<file path="config.mk">
export PLATFORM = asap7
export DESIGN_NAME = dma_desc_fetch_flat
export DESIGN_NICKNAME = d
export VERILOG_FILES = /design/src/rtl/dma_desc_fetch_if.sv /design/src/rtl/dma_desc_fetch.sv /design/src/flat_wrapper.sv
export SDC_FILE = /design/constraint.sdc
export NUM_CORES = 1
export LEC_CHECK = 0
export BUFFER_PORTS_ARGS = -buffer_cell BUFx2_ASAP7_75t_R
export CAP_MARGIN = 20
export CORE_UTILIZATION = 53
export CORNER = TC
export CTS_CLUSTER_DIAMETER = 5
export DETAILED_ROUTE_END_ITERATION = 8
export PLACE_DENSITY = 0.84
export SKIP_CTS_REPAIR_TIMING = 1
export SLEW_MARGIN = 20
export SYNTH_ARGS = -nofsm -noshare
export SYNTH_HDL_FRONTEND = slang
export SYNTH_SLANG_ARGS = --single-unit
</file>
<file path="constraint.sdc">
# times in ps, capacitances in fF
create_clock -name clk -period 319 [get_ports clk]
set_input_delay 31.9 -clock clk [delete_from_list [all_inputs] [get_ports clk]]
set_output_delay 31.9 -clock clk [all_outputs]
set_load 0.5 [all_outputs]
</file>
<file path="src/rtl/dma_desc_fetch_if.sv">
// Bus bundle for the descriptor fetcher: AXI read address/data channels plus
// the field-write port into the DMA descriptor register block.
interface dma_desc_fetch_if #(
   parameter int ADDR_W = 32,
   parameter int DATA_W = 32,
   parameter int ID_W   = 4
);
   logic [ID_W-1:0]   ARID;
   logic [ADDR_W-1:0] ARADDR;
   logic [7:0]        ARLEN;
   logic [2:0]        ARSIZE;
   logic [1:0]        ARBURST;
   logic              ARVALID;
   logic              ARREADY;

   logic [ID_W-1:0]   RID;
   logic [DATA_W-1:0] RDATA;
   logic [1:0]        RRESP;
   logic              RLAST;
   logic              RVALID;
   logic              RREADY;

   logic [DATA_W-1:0] DESC_input;
   logic [3:0]        DESC_sel;
   logic              DESC_write_en;

   modport master (
      output ARID, ARADDR, ARLEN, ARSIZE, ARBURST, ARVALID,
      input  ARREADY,
      input  RID, RDATA, RRESP, RLAST, RVALID,
      output RREADY,
      output DESC_input, DESC_sel, DESC_write_en
   );

   modport slave (
      input  ARID, ARADDR, ARLEN, ARSIZE, ARBURST, ARVALID,
      output ARREADY,
      output RID, RDATA, RRESP, RLAST, RVALID,
      input  RREADY,
      input  DESC_input, DESC_sel, DESC_write_en
   );
endinterface

</file>
<file path="src/rtl/dma_desc_fetch.sv">
// Walks a linked list of 5-word DMA descriptors over AXI, loads each field into
// the descriptor register block, starts the engine and follows NEXT_DESC until EOC.
//
// state  | meaning
// IDLE   | waiting for DMAEN
// AR     | read address presented at ptr
// RD     | accepting the 5 descriptor beats
// START  | beat-4 field write in flight; start pulse issued on exit
// WAIT   | engine running, waiting for Done
// FINISH | chain complete, parked until DMAEN drops
// ERR    | bus/protocol error, parked until DMAEN drops
module dma_desc_fetch #(
   parameter int              ADDR_W = 32,
   parameter int              DATA_W = 32,
   parameter int              ID_W   = 4,
   parameter logic [ID_W-1:0] MST_ID = '0
) (
   input  logic              clk,
   input  logic              rst,
   input  logic              DMAEN,
   input  logic [ADDR_W-1:0] DESC_BASE,
   input  logic              Done,
   dma_desc_fetch_if.master  bus,
   output logic              engine_start,
   output logic              busy,
   output logic              chain_done,
   output logic              err
);
   localparam logic [2:0] IDLE   = 3'd0;
   localparam logic [2:0] AR     = 3'd1;
   localparam logic [2:0] RD     = 3'd2;
   localparam logic [2:0] START  = 3'd3;
   localparam logic [2:0] WAIT   = 3'd4;
   localparam logic [2:0] FINISH = 3'd5;
   localparam logic [2:0] ERR    = 3'd6;

   logic [2:0]        state;
   logic [ADDR_W-1:0] ptr;
   logic [ADDR_W-1:0] next_ptr;
   logic [2:0]        beat;
   logic              eoc;
   logic              desc_we;
   logic [3:0]        desc_sel;
   logic [DATA_W-1:0] desc_data;
   logic              beat_hs;
   logic              beat_fault;
   logic              unused_ok;

   assign bus.ARID          = MST_ID;
   assign bus.ARADDR        = ptr;
   assign bus.ARLEN         = 8'd4;
   assign bus.ARSIZE        = 3'b010;
   assign bus.ARBURST       = 2'b01;
   assign bus.ARVALID       = (state == AR);
   assign bus.RREADY        = (state == RD);
   assign bus.DESC_input    = desc_data;
   assign bus.DESC_sel      = desc_sel;
   assign bus.DESC_write_en = desc_we;
   assign busy              = (state != IDLE);

   assign unused_ok = ^{bus.RID, DESC_BASE[4:0]};

   assign beat_hs    = bus.RVALID & bus.RREADY;
   // A short burst, an overlong burst or a non-OKAY response all poison the descriptor.
   assign beat_fault = (bus.RRESP != 2'b00)
                     | (bus.RLAST & (beat != 3'd4))
                     | ((beat == 3'd4) & ~bus.RLAST);

   always_ff @(posedge clk or posedge rst) begin
      if (rst) begin
         state        <= IDLE;
         ptr          <= '0;
         next_ptr     <= '0;
         beat         <= '0;
         eoc          <= 1'b0;
         desc_we      <= 1'b0;
         desc_sel     <= '0;
         desc_data    <= '0;
         engine_start <= 1'b0;
         chain_done   <= 1'b0;
         err          <= 1'b0;
      end else begin
         desc_we      <= 1'b0;
         engine_start <= 1'b0;
         chain_done   <= 1'b0;
         case (state)
            IDLE: begin
               if (DMAEN) begin
                  ptr   <= {DESC_BASE[ADDR_W-1:5], 5'b0};
                  state <= AR;
               end
            end
            AR: begin
               if (bus.ARREADY) begin
                  beat  <= '0;
                  state <= RD;
               end
            end
            RD: begin
               if (beat_hs) begin
                  beat <= beat + 3'd1;
                  if (!err && !beat_fault) begin
                     desc_we   <= 1'b1;
                     desc_sel  <= {1'b0, beat};
                     desc_data <= bus.RDATA;
                     if (beat == 3'd3) next_ptr <= {bus.RDATA[ADDR_W-1:5], 5'b0};
                     if (beat == 3'd4) eoc <= bus.RDATA[0];
                  end else begin
                     err <= 1'b1;
                  end
                  // Once poisoned, keep draining until the interconnect closes the burst.
                  if (bus.RLAST) state <= (err || beat_fault) ? ERR : START;
               end
            end
            START: begin
               engine_start <= 1'b1;
               state        <= WAIT;
            end
            WAIT: begin
               if (Done) begin
                  if (eoc) begin
                     chain_done <= 1'b1;
                     state      <= FINISH;
                  end else begin
                     ptr   <= next_ptr;
                     state <= AR;
                  end
               end
            end
            FINISH: begin
               if (!DMAEN) state <= IDLE;
            end
            ERR: begin
               if (!DMAEN) begin
                  err   <= 1'b0;
                  state <= IDLE;
               end
            end
            default: state <= IDLE;
         endcase
      end
   end
endmodule

</file>
<file path="src/flat_wrapper.sv">
// flat-port wrapper written by rule: the top's interface ports become plain ports
module dma_desc_fetch_flat 
#(
   parameter int              ADDR_W = 32,
   parameter int              DATA_W = 32,
   parameter int              ID_W   = 4,
   parameter logic [ID_W-1:0] MST_ID = '0
)
  (clk, rst, DMAEN, DESC_BASE, Done, engine_start, busy, chain_done, err, bus_ARID, bus_ARADDR, bus_ARLEN, bus_ARSIZE, bus_ARBURST, bus_ARVALID, bus_ARREADY, bus_RID, bus_RDATA, bus_RRESP, bus_RLAST, bus_RVALID, bus_RREADY, bus_DESC_input, bus_DESC_sel, bus_DESC_write_en);
  dma_desc_fetch_if #(.ADDR_W(ADDR_W), .DATA_W(DATA_W), .ID_W(ID_W)) bus_i ();
  input  logic clk;
  input  logic rst;
  input  logic DMAEN;
  input  logic [ADDR_W-1:0] DESC_BASE;
  input  logic Done;
  output logic engine_start;
  output logic busy;
  output logic chain_done;
  output logic err;
  output wire logic [$bits(bus_i.ARID)-1:0] bus_ARID;
  output wire logic [$bits(bus_i.ARADDR)-1:0] bus_ARADDR;
  output wire logic [$bits(bus_i.ARLEN)-1:0] bus_ARLEN;
  output wire logic [$bits(bus_i.ARSIZE)-1:0] bus_ARSIZE;
  output wire logic [$bits(bus_i.ARBURST)-1:0] bus_ARBURST;
  output wire logic [$bits(bus_i.ARVALID)-1:0] bus_ARVALID;
  input wire logic [$bits(bus_i.ARREADY)-1:0] bus_ARREADY;
  input wire logic [$bits(bus_i.RID)-1:0] bus_RID;
  input wire logic [$bits(bus_i.RDATA)-1:0] bus_RDATA;
  input wire logic [$bits(bus_i.RRESP)-1:0] bus_RRESP;
  input wire logic [$bits(bus_i.RLAST)-1:0] bus_RLAST;
  input wire logic [$bits(bus_i.RVALID)-1:0] bus_RVALID;
  output wire logic [$bits(bus_i.RREADY)-1:0] bus_RREADY;
  output wire logic [$bits(bus_i.DESC_input)-1:0] bus_DESC_input;
  output wire logic [$bits(bus_i.DESC_sel)-1:0] bus_DESC_sel;
  output wire logic [$bits(bus_i.DESC_write_en)-1:0] bus_DESC_write_en;
  assign bus_ARID = bus_i.ARID;
  assign bus_ARADDR = bus_i.ARADDR;
  assign bus_ARLEN = bus_i.ARLEN;
  assign bus_ARSIZE = bus_i.ARSIZE;
  assign bus_ARBURST = bus_i.ARBURST;
  assign bus_ARVALID = bus_i.ARVALID;
  assign bus_i.ARREADY = bus_ARREADY;
  assign bus_i.RID = bus_RID;
  assign bus_i.RDATA = bus_RDATA;
  assign bus_i.RRESP = bus_RRESP;
  assign bus_i.RLAST = bus_RLAST;
  assign bus_i.RVALID = bus_RVALID;
  assign bus_RREADY = bus_i.RREADY;
  assign bus_DESC_input = bus_i.DESC_input;
  assign bus_DESC_sel = bus_i.DESC_sel;
  assign bus_DESC_write_en = bus_i.DESC_write_en;
  dma_desc_fetch #(.ADDR_W(ADDR_W), .DATA_W(DATA_W), .ID_W(ID_W), .MST_ID(MST_ID)) u_core (.clk(clk), .rst(rst), .DMAEN(DMAEN), .DESC_BASE(DESC_BASE), .Done(Done), .bus(bus_i), .engine_start(engine_start), .busy(busy), .chain_done(chain_done), .err(err));
endmodule
</file>
<file path="asap7_excerpts/config.mk">
# Excerpt of asap7/config.mk
# A value set with ?= is a default, which the design's own settings replace.
export DONT_USE_CELLS          = *x1p*_ASAP7* *xp*_ASAP7*
export DONT_USE_CELLS          += SDF* ICG*
export IO_PLACER_H             ?= M4
export IO_PLACER_V             ?= M5
export PLACE_DENSITY ?= 0.60
export MIN_ROUTING_LAYER       ?= M2
export MIN_CLK_ROUTING_LAYER   ?= M4
export MAX_ROUTING_LAYER       ?= M7
</file>
<file path="asap7_excerpts/tech.lef">
# Excerpt of asap7/lef/asap7_tech_1x_201209.lef
LAYER M1
  TYPE ROUTING ;
  DIRECTION VERTICAL ;
  PITCH 0.036 ;
  WIDTH 0.018 ;
END M1
LAYER M2
  TYPE ROUTING ;
  DIRECTION HORIZONTAL ;
  WIDTH 0.018 ;
  PITCH 0.045 0.036 ;
END M2
LAYER M3
  TYPE ROUTING ;
  DIRECTION VERTICAL ;
  PITCH 0.036 ;
  WIDTH 0.018 ;
END M3
LAYER M4
  TYPE ROUTING ;
  DIRECTION HORIZONTAL ;
  PITCH 0.048 ;
  WIDTH 0.024 ;
END M4
LAYER M5
  TYPE ROUTING ;
  DIRECTION VERTICAL ;
  PITCH 0.048 ;
  WIDTH 0.024 ;
END M5
LAYER M6
  TYPE ROUTING ;
  DIRECTION HORIZONTAL ;
  PITCH 0.064 ;
  WIDTH 0.032 ;
END M6
LAYER M7
  TYPE ROUTING ;
  DIRECTION VERTICAL ;
  PITCH 0.064 ;
  WIDTH 0.032 ;
  TYPE ROUTING ;
  DIRECTION VERTICAL ;
END M7
# Excerpt of asap7/lef/asap7sc7p5t_28_R_1x_220121a.lef
SITE asap7sc7p5t
  CLASS CORE ;
  SIZE 0.054 BY 0.270 ;
END asap7sc7p5t
</file>
<file path="asap7_excerpts/setRC.tcl">
# Excerpt of asap7/setRC.tcl
# Resistance in kohm and capacitance in fF, per um of wire. Final timing uses extracted values instead.
set_layer_rc -layer M2 -resistance 4.62311E-02 -capacitance 1.84542E-01
set_layer_rc -layer M3 -resistance 3.63251E-02 -capacitance 1.53955E-01
set_layer_rc -layer M4 -resistance 2.03083E-02 -capacitance 1.89434E-01
set_layer_rc -layer M5 -resistance 1.93005E-02 -capacitance 1.71593E-01
set_layer_rc -layer M6 -resistance 1.18619E-02 -capacitance 1.76146E-01
set_layer_rc -layer M7 -resistance 1.25311E-02 -capacitance 1.47030E-01
set_wire_rc -signal -resistance 3.23151E-02 -capacitance 1.73323E-01
set_wire_rc -clock -resistance 5.13971E-02 -capacitance 1.44549E-01
</file>
<file path="asap7_excerpts/cells.lib">
/* An excerpt, not the whole library; the values are those that the flow read. Cells: for some kinds
   of gate, the type with the most instances after synthesis of run 1. Some cells of the worst setup
   path after synthesis of run 1 are included. Delay tables are given for some arcs of that path,
   cut to the rows and columns near its slews and loads. The other tables are samples, cut to their
   first index points. All files have the units and conditions of the first. Other cells, attributes
   and tables are omitted. */
/* asap7/lib/NLDM/asap7sc7p5t_INVBUF_RVT_TT_nldm_220122.lib.gz */
library (asap7sc7p5t_INVBUF_RVT_TT_nldm_211120) {
  delay_model : table_lookup;
  capacitive_load_unit (1,ff);
  leakage_power_unit : "1pW";
  time_unit : "1ps";
  voltage_unit : "1V";
  input_threshold_pct_fall : 50;
  input_threshold_pct_rise : 50;
  nom_temperature : 25;
  nom_voltage : 0.7;
  output_threshold_pct_fall : 50;
  output_threshold_pct_rise : 50;
  slew_lower_threshold_pct_fall : 10;
  slew_lower_threshold_pct_rise : 10;
  slew_upper_threshold_pct_fall : 90;
  slew_upper_threshold_pct_rise : 90;
  operating_conditions (PVT_0P7V_25C) {
    process : 1;
    temperature : 25;
    voltage : 0.7;
  }
  lu_table_template (delay_template_7x7_x1) {
    variable_1 : input_net_transition;
    variable_2 : total_output_net_capacitance;
  }
  cell (BUFx6f_ASAP7_75t_R) {
    area : 0.1458;
    pin (Y) {
      direction : output;
      function : "A";
      timing () {
        related_pin : "A";
        timing_sense : positive_unate;
        timing_type : combinational;
        cell_fall (delay_template_7x7_x1) {
          index_1 ("10, 20, 40");
          index_2 ("5.76, 11.52");
          values ( \
            "19.9362, 23.7036", \
            "23.4789, 27.2467", \
            "29.6023, 33.501" \
          );
        }
      }
    }
    pin (A) {
      direction : input;
      capacitance : 1.20287;
    }
  }
  cell (INVx1_ASAP7_75t_R) {
    area : 0.04374;
    leakage_power () {
      value : 51.1588;
    }
    pin (Y) {
      direction : output;
      function : "!A";
    }
    pin (A) {
      direction : input;
      capacitance : 0.619928;
    }
  }
}
/* asap7/lib/NLDM/asap7sc7p5t_OA_RVT_TT_nldm_211120.lib.gz */
library (asap7sc7p5t_OA_RVT_TT_nldm_211120) {
  lu_table_template (delay_template_7x7_x1) {
    variable_1 : input_net_transition;
    variable_2 : total_output_net_capacitance;
  }
  power_lut_template (power_template_7x7_x1) {
    variable_1 : input_transition_time;
    variable_2 : total_output_net_capacitance;
  }
  cell (OA21x2_ASAP7_75t_R) {
    area : 0.10206;
    leakage_power () {
      value : 177.822;
    }
    pin (Y) {
      direction : output;
      function : "(A1 * B) + (A2 * B)";
      timing () {
        related_pin : "A2";
        timing_sense : positive_unate;
        timing_type : combinational;
        cell_fall (delay_template_7x7_x1) {
          index_1 ("5, 10, 20, 40");
          index_2 ("1.44, 2.88");
          values ( \
            "23.7496, 27.2029", \
            "25.1128, 28.5773", \
            "28.2634, 31.7266", \
            "34.282, 37.7652" \
          );
        }
      }
      internal_power () {
        related_pin : "B";
        when : "(!A1 * A2)";
        rise_power (power_template_7x7_x1) {
          index_1 ("5, 10, 20");
          index_2 ("1.44, 2.88");
          values ( \
            "0.171632, 0.179926", \
            "0.167973, 0.176017", \
            "0.163838, 0.167562" \
          );
        }
      }
    }
    pin (A1) {
      direction : input;
      capacitance : 0.554684;
    }
    pin (A2) {
      direction : input;
      capacitance : 0.584891;
    }
    pin (B) {
      direction : input;
      capacitance : 0.572654;
    }
  }
}
/* asap7/lib/NLDM/asap7sc7p5t_SEQ_RVT_TT_nldm_220123.lib */
library (asap7sc7p5t_SEQ_RVT_TT_nldm_220123) {
  lu_table_template (delay_template_7x7) {
    variable_1 : input_net_transition;
    variable_2 : total_output_net_capacitance;
  }
  power_lut_template (passive_power_template_7x1) {
    variable_1 : input_transition_time;
  }
  cell (DFFASRHQNx1_ASAP7_75t_R) {
    area : 0.37908;
    leakage_power () {
      value : 288.555;
    }
    pin (QN) {
      direction : output;
      function : "IQN";
      timing () {
        related_pin : "CLK";
        timing_sense : non_unate;
        timing_type : rising_edge;
        cell_rise (delay_template_7x7) {
          index_1 ("5, 10");
          index_2 ("2.88, 5.76");
          values ( \
            "65.0016, 79.1087", \
            "66.7304, 80.8384" \
          );
        }
      }
    }
    pin (CLK) {
      direction : input;
      capacitance : 0.462899;
      internal_power () {
        when : "(!D * !RESETN * !SETN * !QN)";
        rise_power (passive_power_template_7x1) {
          index_1 ("5, 10");
          values ( \
            "0.267014, 0.264108" \
          );
        }
      }
    }
    pin (D) {
      direction : input;
      capacitance : 0.561679;
    }
    pin (RESETN) {
      direction : input;
      capacitance : 0.73979;
    }
    pin (SETN) {
      direction : input;
      capacitance : 1.07945;
    }
    ff (IQN,IQNN) {
      clear : "!SETN";
      clocked_on : "CLK";
      next_state : "!D";
      preset : "!RESETN";
    }
  }
}
/* asap7/lib/NLDM/asap7sc7p5t_SIMPLE_RVT_TT_nldm_211120.lib.gz */
library (asap7sc7p5t_SIMPLE_RVT_TT_nldm_211120) {
  lu_table_template (delay_template_7x7_x1) {
    variable_1 : input_net_transition;
    variable_2 : total_output_net_capacitance;
  }
  cell (NAND2x1_ASAP7_75t_R) {
    area : 0.08748;
    pin (Y) {
      direction : output;
      function : "(!A) + (!B)";
      timing () {
        related_pin : "B";
        timing_sense : negative_unate;
        timing_type : combinational;
        cell_fall (delay_template_7x7_x1) {
          index_1 ("40, 80, 160");
          index_2 ("1.44, 2.88, 5.76");
          values ( \
            "16.8992, 23.1671, 32.7547", \
            "21.3879, 30.0204, 43.0511", \
            "26.6206, 38.4652, 56.308" \
          );
        }
      }
    }
    pin (A) {
      direction : input;
      capacitance : 0.990183;
    }
    pin (B) {
      direction : input;
      capacitance : 0.990331;
    }
  }
  cell (OR3x1_ASAP7_75t_R) {
    area : 0.08748;
    pin (Y) {
      direction : output;
      function : "(A) + (B) + (C)";
      timing () {
        related_pin : "B";
        timing_sense : positive_unate;
        timing_type : combinational;
        cell_fall (delay_template_7x7_x1) {
          index_1 ("10, 20");
          index_2 ("0.72, 1.44");
          values ( \
            "28.5706, 32.1562", \
            "30.9661, 34.5532" \
          );
        }
      }
    }
    pin (A) {
      direction : input;
      capacitance : 0.591509;
    }
    pin (B) {
      direction : input;
      capacitance : 0.553062;
    }
    pin (C) {
      direction : input;
      capacitance : 0.553348;
    }
  }
}
</file>
The excerpt's cells in the synthesized netlist of run 1

Instances and area:

| cell             | number | total area (µm²) |
|---|---|---|
| INVx1            | 103    | 4.505 |
| DFFASRHQNx1      | 100    | 37.908 |
| OA21x2           | 68     | 6.940 |
| NAND2x1          | 34     | 2.974 |
| BUFx6f           | 5      | 0.729 |
| OR3x1            | 5      | 0.437 |
| other types (28) | 214    | 20.762 |
| total            | 529    | 74.256 |

Worst setup path after synthesis of run 1, arc by arc

No wires, ideal clock.

Path type: register to register
Clock arrival at the launching flip-flop: 0.0 ps

Arc by arc:

| cell        | arc     | edges      | input transition (ps) | output load (fF) | cell delay (ps) | output arrival (ps) |
|---|---|---|---|---|---|---|
| DFFASRHQNx1 | CLK->QN | rise->rise | 0.0                   | 4.67             | 72.0            | 72.0 |
| NAND2x1     | B->Y    | rise->fall | 54.2                  | 2.09             | 21.7            | 93.8 |
| OA21x2      | A2->Y   | fall->fall | 26.1                  | 1.10             | 29.3            | 123.0 |
| OR3x1       | B->Y    | fall->fall | 10.9                  | 0.99             | 30.1            | 153.2 |
| OR5x1       | D->Y    | fall->fall | 13.8                  | 1.20             | 49.6            | 202.8 |
| BUFx6f      | A->Y    | fall->fall | 20.1                  | 6.50             | 24.0            | 226.8 |
| BUFx6f      | A->Y    | fall->fall | 12.2                  | 5.85             | 20.8            | 247.6 |
| OA21x2      | A2->Y   | fall->fall | 11.4                  | 0.56             | 23.4            | 271.0 |

Arrival: 271.0 ps
Data required time: 310.7 ps
Path slack: 39.7 ps

==> results of run 1 <==
[critical path, stage by stage, from the launching register on]
cell         delay [ps]
DFFASRHQNx1          84
NAND2x1              34
OA21x2               29
OR4x1                22
BUFx3                54
OR2x2                38
OA21x2               22
[power groups by stage]
| stage | logic [W] | clock network (W) | registers, W |
|---|---|---|---|
| after floorplan | 0.000421 | 0 | 0.000542 |
| after global placement | 0.000587 | 0 | 0.000548 |
| after detailed placement | 0.000598 | 0 | 0.000552 |
| after global routing | 0.000650 | 0.000217 | 0.000547 |
| final | 0.000616 | 0.000207 | 0.000540 |
| after CTS | 0.000600 | 0.000207 | 0.000541 |
[layout make-up]
type | instances | area, sq um
inverters | 106 | 4.739
tie cells | 123 | 5.380
multi-input cells | 270 | 27.34
clock buffers | 11 | 1.268
clock inverters | 5 | 0.4228
flip-flops and latches | 100 | 37.91
fillers | 665 | 40.50
well taps | 86 | 2.508
repair buffers | 219 | 16.61
[routing by layer]
layer / up-vias / track usage (%) / wire [microns]
M1: 2147 / - / -
M2: 3005 / 21.46 / 541
M3: 407 / 19.72 / 822
M4: 102 / 3.381 / 182
M5: 0 / 4.496 / 88
M6: 0 / 0 / 0
M7: - / 0 / 0
[metrics by stage]
step | utilization (%) | setup slack [ps]
6_report | 70.36 | 5.924
5_1_grt | 70.36 | 1.576
4_1_cts | 66.94 | 10.46
3_5_place_dp | 65.70 | 15.51
3_3_place_gp | 65.70 | 17.52
2_1_floorplan | - | 21.76
[flip-flops by register name, summed over array words and instances, names as in the netlist]
name                      count
u_core.bus.DESC_input        32
u_core.bus.ARADDR            27
u_core.next_ptr              27
u_core.beat                   3
u_core.bus.DESC_sel           3
u_core.state                  3
u_core.bus.DESC_write_en      1
u_core.chain_done             1
u_core.engine_start           1
u_core.eoc                    1
u_core.err                    1
[kinds of logic after synthesis]
| family | after synthesis |
|---|---|
| AO/OA/AOI/OAI | 165 |
| buffers and inverters | 157 |
| AND/OR/NAND/NOR | 104 |
| flip-flops | 100 |
| other | 2 |
| XOR/XNOR | 1 |
[synthesized netlist by cell type (all sizes together) (2+ instances only)]
cell type / number
AND2: 6
AND4: 4
INV: 106
OA21: 68
NAND2: 35
OR4: 5
BUF: 51
NOR2: 7
DFFASRHQN: 100
AO21: 30
OR3: 5
OA211: 28
OR2: 33
AND3: 7
AOI21: 29
AO32: 2
OAI21: 2
[worst paths after layout]
check | endpoint | cells after the start | start
hold reg to reg | u_core.bus.ARADDR[30]$_DFFE_PP0P_ | 1 | u_core.bus.ARADDR[30]$_DFFE_PP0P_
min in group asynchronous | u_core.bus.DESC_input[5]$_DFFE_PP0P_ | 3 | rst
max in group asynchronous | u_core.bus.ARADDR[18]$_DFFE_PP0P_ | 4 | rst
hold / removal | u_core.bus.ARADDR[21]$_DFFE_PP0P_ | 4 | DESC_BASE[21]
setup / recovery | u_core.bus.DESC_input[14]$_DFFE_PP0P_ | 6 | u_core.beat[1]$_DFFE_PP0P_
setup reg to reg | u_core.bus.DESC_input[14]$_DFFE_PP0P_ | 6 | u_core.beat[1]$_DFFE_PP0P_
==> flow_summary.json, run 1 <==
{
  "endpoint_kind": "register",
  "clock_power_share_pct": 15.2,
  "p_leak_nw": 71.98,
  "fmax_mhz": 3194,
  "io_buffer_count": 136,
  "avgSynthCellArea_sq_um": 0.1404,
  "dieArea_sq_um": 191.4,
  "netlist_instances": 529,
  "first_iter_violations": 131,
  "die_height_microns": 13.84,
  "skew_ps": 4.356,
  "syn-cell-area_sq_um": 74.26,
  "synth_fa_ha_area_share_pct": 0,
  "p_int_w": 0.0008645,
  "drive_gt1_share_pct": 45.32,
  "final_cells": 920,
  "n_antenna_cell": 0,
  "slew_headroom_pct": 54.60,
  "synth_area_leaders": "DFFASRHQNx1 (51%), OA21x2 (9.3%), INVx1 (6.1%)",
  "rows": 43,
  "vias": 5661,
  "dr.pass1.iters": 4,
  "drv_slew": 0,
  "power.switching_w": 0.0004982,
  "synth_seq_area_share_pct": 51.05,
  "dp_hpwl_mm": 1.185,
  "pwr-share-seq_pct": 39.6,
  "synth-seq-cells": 100,
  "cp.required_ps": 368,
  "p_comb_share_pct": 45.2,
  "min_period_ps": 313.1,
  "ant_nets": 0,
  "gp_congestion": 0.5665,
  "ys_types": 34,
  "die_w_microns": 13.84,
  "wire_per_inst_microns": 1.777,
  "cts_tree": "built",
  "path_clk_slew_ps": 31,
  "place_area_sq_um": 89.80,
  "hp-class": "primary input to register",
  "status": "complete, no violations",
  "core_area_sq_um": 136.7,
  "syn2layout_area_growth_pct": 29.51,
  "postLayoutCellArea_sq_um": 96.17,
  "cts_max_level": 3,
  "worst_pin_slew_ps": 145.3,
  "rrSetupSlack_ps": 6,
  "grt_pass1_wl_mm": 2.461,
  "initial_core_util_pct": 54.33,
  "grt_max_degree": 46,
  "grt_pass1_vias": 5151,
  "clock_latency_ps": 66,
  "setup_viol": 0,
  "yosys_most_used_dff": "DFFASRHQNx1",
  "finalCritPeriodShare_pct": 98.14,
  "hold-worst-slack_ps": 2.171,
  "yosysTopAreaCellShare_pct": 51.05,
  "drc": 0,
  "arrival_ps": 362,
  "critPathMaxFanout": 40,
  "cts_buffers": 9,
  "totalWireLength_mm": 1.635,
  "ys_warn_count": 1,
  "critPathKind": "register to register",
  "synth_top_area_cell": "DFFASRHQNx1",
  "cts_root_buf": "BUFx4",
  "async_reset_ff_share_pct": 100.0,
  "hold_viol": 0,
  "io_pins": 169,
  "rsz0062_at_grt": "no",
  "synthSimpleGateAreaFrac_pct": 12.64,
  "fin_tns_setup_ps": 0,
  "vdd_drop_max_v": 0.005154,
  "track_usage_pct": 9.938,
  "vias_per_cell": 6.153,
  "synth_xor_area_share_pct": 0.2160,
  "cts_sinks": 100,
  "swShare_pct": 36.56,
  "final_cell_mix": "BUFx2 (199), TIEHIx1 (103), INVx1 (102), DFFASRHQNx1 (100), OA21x2 (68)",
  "synth-compound-area-share_pct": 23.95,
  "nets": 906,
  "total_power_w": 0.001363,
  "dp.cells": 840,
  "synth_comb_area_leader": "compound AO/OA/AOI/OAI gates",
  "ctsLongestPathBuffers": 2,
  "drv_cap": 0,
  "p_per_area_mw_per_mm2": 14170,
  "final_common_cell": "BUFx2",
  "crit_path_start_kind": "register",
  "gr-total-overflow": 0
}
No activity file was read; power rests on OpenSTA's default activity.
==> run 2, diff against run 1 <==
- ABC_AREA: unset -> 1
- CORE_UTILIZATION: 53 -> 55
- PLACE_DENSITY: 0.84 -> 0.85
==> run 2 against run 1 <==
Compared with the run above:
- maximum frequency grew 2.5%
- sequential power grew 4.1%
- via count grew 0.81%
- highest routed layer unchanged
==> flow_summary.json, run 2 <==
{
  "status": "complete, no violations",
  "wire_per_inst_microns": 1.653,
  "slew_headroom_pct": 60.36,
  "cts_sinks": 100,
  "synth_seq_area_share_pct": 44.23,
  "num-fill-cells": 743,
  "r2r-start": "u_core.state[1]$_DFFE_PP0P_",
  "clock_latency_ps": 66,
  "final_common_cell": "BUFx2",
  "vdd_drop_max_v": 0.004845,
  "place_area_sq_um": 99.77,
  "p_per_area_mw_per_mm2": 12840,
  "arrival_ps": 274,
  "multiInputGateArea_sq_um": 36.55,
  "crit_path_start_kind": "register",
  "drc": 0,
  "rows": 45,
  "drive_gt1_share_pct": 31.67,
  "syn2layout_area_growth_pct": 21.52,
  "synth.most_common_cell": "INVx1",
  "gr-total-overflow": 0,
  "setup_viol": 0,
  "min_period_ps": 305.6,
  "dp.cells": 899,
  "fin_tns_setup_ps": 0,
  "endpoint_kind": "primary output",
  "die_w_microns": 14.48,
  "ctsLongestPathBuffers": 2,
  "postLayoutCellArea_sq_um": 104.2,
  "io_buffer_count": 136,
  "track_usage_pct": 9.195,
  "io_pins": 169,
  "drv_cap": 0,
  "finalCritPeriodShare_pct": 95.79,
  "n_antenna_cell": 0,
  "fmax_mhz": 3273,
  "skew_ps": 4.330,
  "p_leak_nw": 75.52,
  "final_cell_mix": "BUFx2 (177), INVx1 (104), TIEHIx1 (103), DFFASRHQNx1 (100), OAI21x1 (97)",
  "ant_nets": 0,
  "largest_register_ffs": 32,
  "worst_pin_slew_ps": 126.8,
  "hold_viol": 0,
  "grt_max_degree": 37,
  "totalWireLength_mm": 1.574,
  "cts_max_level": 3,
  "cp.required_ps": 287,
  "first_iter_violations": 127,
  "ys_warn_count": 1,
  "cts_root_buf": "BUFx4",
  "grt_pass1_wl_mm": 2.518,
  "dr.pass1.iters": 3,
  "cts_tree": "built",
  "hold-worst-slack_ps": 2.601,
  "nets": 936,
  "critPathKind": "register to primary output",
  "drv_slew": 0,
  "rsz0062_at_grt": "no",
  "avgSynthCellArea_sq_um": 0.1448,
  "dp_hpwl_mm": 1.250,
  "syn-cell-area_sq_um": 85.72,
  "grt_pass1_vias": 5310,
  "hp-class": "primary input to async pin",
  "core_area_sq_um": 150.9,
  "yosys_most_used_dff": "DFFASRHQNx1",
  "path_clk_slew_ps": 28,
  "die_height_microns": 14.48,
  "cts_buffers": 9,
  "setup_slack_ps": 13.43,
  "dieArea_sq_um": 209.8,
  "vias_per_cell": 5.995,
  "pre_cts_ws_ps": 21.66,
  "ys_types": 26,
  "netlist_instances": 592,
  "yosysTopAreaCellShare_pct": 44.23,
  "async_reset_ff_share_pct": 100.0,
  "final_cells": 952,
  "synth_top_area_cell": "DFFASRHQNx1",
  "gp_congestion": 0.5688,
  "initial_core_util_pct": 56.80,
  "synth_area_leaders": "DFFASRHQNx1 (44%), OAI21x1 (13%), NAND2x1 (6.2%)",
  "synth-seq-cells": 100,
  "vias": 5707,
  "startpoint": "u_core.state[1]$_DFFE_PP0P_",
  "synth_common_cells": "INVx1 (105), DFFASRHQNx1 (100), OAI21x1 (97), NAND2x1 (61), NAND2x2 (36)",
  "critPathMaxFanout": 9,
  "final-seq-area_sq_um": 37.91
}
-- run 2: cells by family after synthesis --
group / after synthesis / share of synthesized area [%]
buffers and inverters: 170 / 13.03
DFF: 100 / 44.23
AOI/OAI and AO/OA: 136 / 17.38
other: 2 / 0.1021
and+or+nand+nor: 184 / 25.26
-- run 2: through the flow --
stage	util [%]	power, W
global placement	66.12	0.001127
floorplan	-	0.0009950
finish	69.02	0.001337
CTS	67.14	0.001335
detailed placement	66.12	0.001143
global route	69.02	0.001394
-- run 2: path summary, 6_finish.rpt --
path | slack (ps) | end | cells after the start
max in group asynchronous | 216 | u_core.next_ptr[18]$_DFFE_PP0P_ | 4
worst min-delay path | 3 | u_core.next_ptr[9]$_DFFE_PP0P_ | 3
min in group clk | 5 | u_core.bus.ARADDR[18]$_DFFE_PP0P_ | 4
worst min register to register | 55 | u_core.bus.ARADDR[11]$_DFFE_PP0P_ | 1
worst max register to register | 22 | u_core.bus.ARADDR[22]$_DFFE_PP0P_ | 8
worst max-delay path | 13 | bus_RREADY | 4
-- run 2: power breakdown --
part | switching, W | total, W | leakage [nW] | internal [W]
clock network | 0.000114 | 0.000199 | 1.90 | 0.0000847
logic | 0.000320 | 0.000576 | 56.7 | 0.000256
registers | 0.0000919 | 0.000562 | 16.9 | 0.000471
total | 0.000526 | 0.00134 | 75.5 | 0.000811
-- run 2: layout make-up --
cell class | instances | area share [%]
sequential | 100 | 36.39
multi-input combinational | 320 | 35.09
timing repair buffer | 196 | 14.68
tie | 123 | 5.165
inverter | 109 | 4.661
tap | 90 | 2.520
clock buffer | 13 | 1.414
clock inverter | 1 | 0.06999
-- run 2: routing by layer --
layer / share of wire (%) / vias to the layer above / global-route usage, % / wire length, microns
M7: 0 / - / 0 / 0
M6: 0 / 0 / 0 / 0
M5: 4.6 / 0 / 3.536 / 72
M4: 13 / 82 / 3.470 / 208
M3: 46 / 424 / 16.62 / 723
M2: 36 / 2987 / 22.00 / 570
M1: - / 2214 / - / -
-- run 2: critical path, cell delays in order, from the launching register on --
cell         delay [ps]
DFFASRHQNx1          84
INVx2                22
AND3x1               41
BUFx3                37
BUFx2                24
==> run 3, diff against run 2 <==
--- a/config.mk
+++ b/config.mk
@@ -14,4 +14,5 @@
 export DETAILED_ROUTE_END_ITERATION = 8
 export PLACE_DENSITY = 0.85
+export SETUP_SLACK_MARGIN = 10.0
 export SKIP_CTS_REPAIR_TIMING = 1
 export SLEW_MARGIN = 20
==> constraint.sdc (replaced) <==
# times in ps, capacitances in fF
create_clock -name clk -period 319 [get_ports clk]
set_input_delay 31.9 -clock clk [delete_from_list [all_inputs] [get_ports clk]]
set_output_delay 31.9 -clock clk [all_outputs]
set_load 2 [all_outputs]
==> run 3 against run 2 <==
Compared with the run above:
- routed wire length rose by 0.70%
- register-to-register slack improved by 3 ps
- global-route usage did not move
- combinational power rose by 14%
- clock skew barely moved
- non-clock buffer count rose by 4
- cell count rose by 0.42%
- design area rose by 0.38%
- critical path depth did not move
- sequential share of layout area fell by 0.14 points
==> flow_summary.json, run 3 (synthesized netlist as in run 2, its figures left out) <==
{
  "n_antenna_cell": 0,
  "fmax_mhz": 3370,
  "critPathTopFamily": "flip-flops",
  "p_per_area_mw_per_mm2": 13540,
  "vias_per_cell": 5.984,
  "place_area_sq_um": 99.77,
  "nets": 940,
  "endpoint_kind": "primary output",
  "cts_buffers": 9,
  "min_period_ps": 296.8,
  "clock_latency_ps": 65,
  "track_usage_pct": 9.195,
  "ctsLongestPathBuffers": 2,
  "p_leak_nw": 76.14,
  "crit_path_max_incr_delay_ps": 81,
  "cp.required_ps": 287,
  "final_common_cell": "BUFx2",
  "postLayoutCellArea_sq_um": 104.6,
  "fin_tns_setup_ps": 0,
  "drive_gt1_share_pct": 32.10,
  "largest_register_ffs": 32,
  "grt_pass1_vias": 5310,
  "totalWireLength_mm": 1.585,
  "gr-total-overflow": 0,
  "cts_sinks": 100,
  "vdd_drop_max_v": 0.004915,
  "status": "complete, no violations",
  "wire_per_inst_microns": 1.658,
  "arrival_ps": 265,
  "worst_pin_slew_ps": 128.3,
  "grt_max_degree": 37,
  "finalCritPeriodShare_pct": 93.03,
  "rows": 45,
  "crit_path_cell_trace": "INVx2 > AND3x2 > BUFx4f > BUFx2",
  "hp-class": "primary input to async pin",
  "cts_root_buf": "BUFx4",
  "setup_viol": 0,
  "io_pins": 169,
  "dr.pass1.iters": 3,
  "num-fill-cells": 740,
  "cpMaxStageDelayCell": "DFFASRHQNx1",
  "ant_nets": 0,
  "hold_viol": 0,
  "drv_slew": 0,
  "cts_tree": "built",
  "io_buffer_count": 136,
  "grt_pass1_wl_mm": 2.518,
  "crit_buf_inv": 3,
  "path_clk_slew_ps": 28,
  "gp_congestion": 0.5688,
  "final_cell_mix": "BUFx2 (177), INVx1 (104), TIEHIx1 (103), DFFASRHQNx1 (100), OAI21x1 (97)",
  "crit_path_start_kind": "register",
  "initial_core_util_pct": 56.80,
  "cts_max_level": 3,
  "critPathMaxFanout": 9,
  "dieArea_sq_um": 209.8,
  "die_height_microns": 14.48,
  "rsz0062_at_grt": "no",
  "skew_ps": 4.282,
  "die_w_microns": 14.48,
  "syn2layout_area_growth_pct": 21.98,
  "dp_hpwl_mm": 1.250,
  "drc": 0,
  "first_iter_violations": 114,
  "vias": 5721,
  "drv_cap": 0,
  "critPathKind": "register to primary output",
  "core_area_sq_um": 150.9,
  "slew_headroom_pct": 59.91
}
run 3: cell type report:
cell class	instances	area [sq um]	area share, %
clock buffers	13	1.473	1.408
clock inverters	1	0.07290	0.06973
inverters	109	4.855	4.644
multi-input cells	320	36.57	34.97
flip-flops and latches	100	37.91	36.26
well taps	90	2.624	2.510
tie cells	123	5.380	5.146
repair buffers	200	15.67	14.99
run 3: final timing paths:
| path | from | slack [ps] | cells past startpoint | endpoint |
|---|---|---|---|---|
| setup / recovery | u_core.state[1]$_DFFE_PP0P_ | 22 | 4 | bus_RREADY |
| min in group clk | DESC_BASE[18] | 5 | 4 | u_core.bus.ARADDR[18]$_DFFE_PP0P_ |
| setup reg to reg | u_core.beat[1]$_DFFE_PP0P_ | 25 | 8 | u_core.bus.DESC_input[31]$_DFFE_PP0P_ |
| max in group asynchronous | rst | 215 | 4 | u_core.next_ptr[18]$_DFFE_PP0P_ |
| hold / removal | rst | 1 | 3 | u_core.next_ptr[10]$_DFFE_PP0P_ |
| hold reg to reg | u_core.bus.DESC_input[8]$_DFFE_PP0P_ | 55 | 1 | u_core.bus.DESC_input[8]$_DFFE_PP0P_ |
run 3: routing by layer:
metal / GRT usage [%] / share of wire [%] / wire length [microns]
M5: 3.536 / 4.5 / 71
M2: 22.00 / 36 / 578
M6: 0 / 0 / 0
M4: 3.470 / 13 / 204
M7: 0 / 0 / 0
M3: 16.62 / 46 / 730
run 3: worst min-delay path: stages:
cell   delay (ps)
BUFx2          15
BUFx2          19
INVx3          31
run 3: per-stage QoR:
stage               std cells  total power (W)  utilization, %  hold WS (ps)  setup slack [ps]
floorplan                 713         0.001061               -         34.94             21.76
global placement          899         0.001194           66.12         55.00             27.47
detailed placement        899         0.001210           66.12         55.03             21.66
CTS                       913         0.001402           67.14        -19.53             8.553
global route              956         0.001471           69.29        0.4790             10.58
finish                    956         0.001415           69.29         1.026             22.23
run 3: power by group:
group	total, W	internal (W)	switching, W	leakage, nW
Combinational	0.000656	0.000266	0.000390	57.3
Clock	0.000199	0.0000847	0.000114	1.90
Sequential	0.000561	0.000471	0.0000903	16.9
Total	0.00142	0.000821	0.000594	76.1
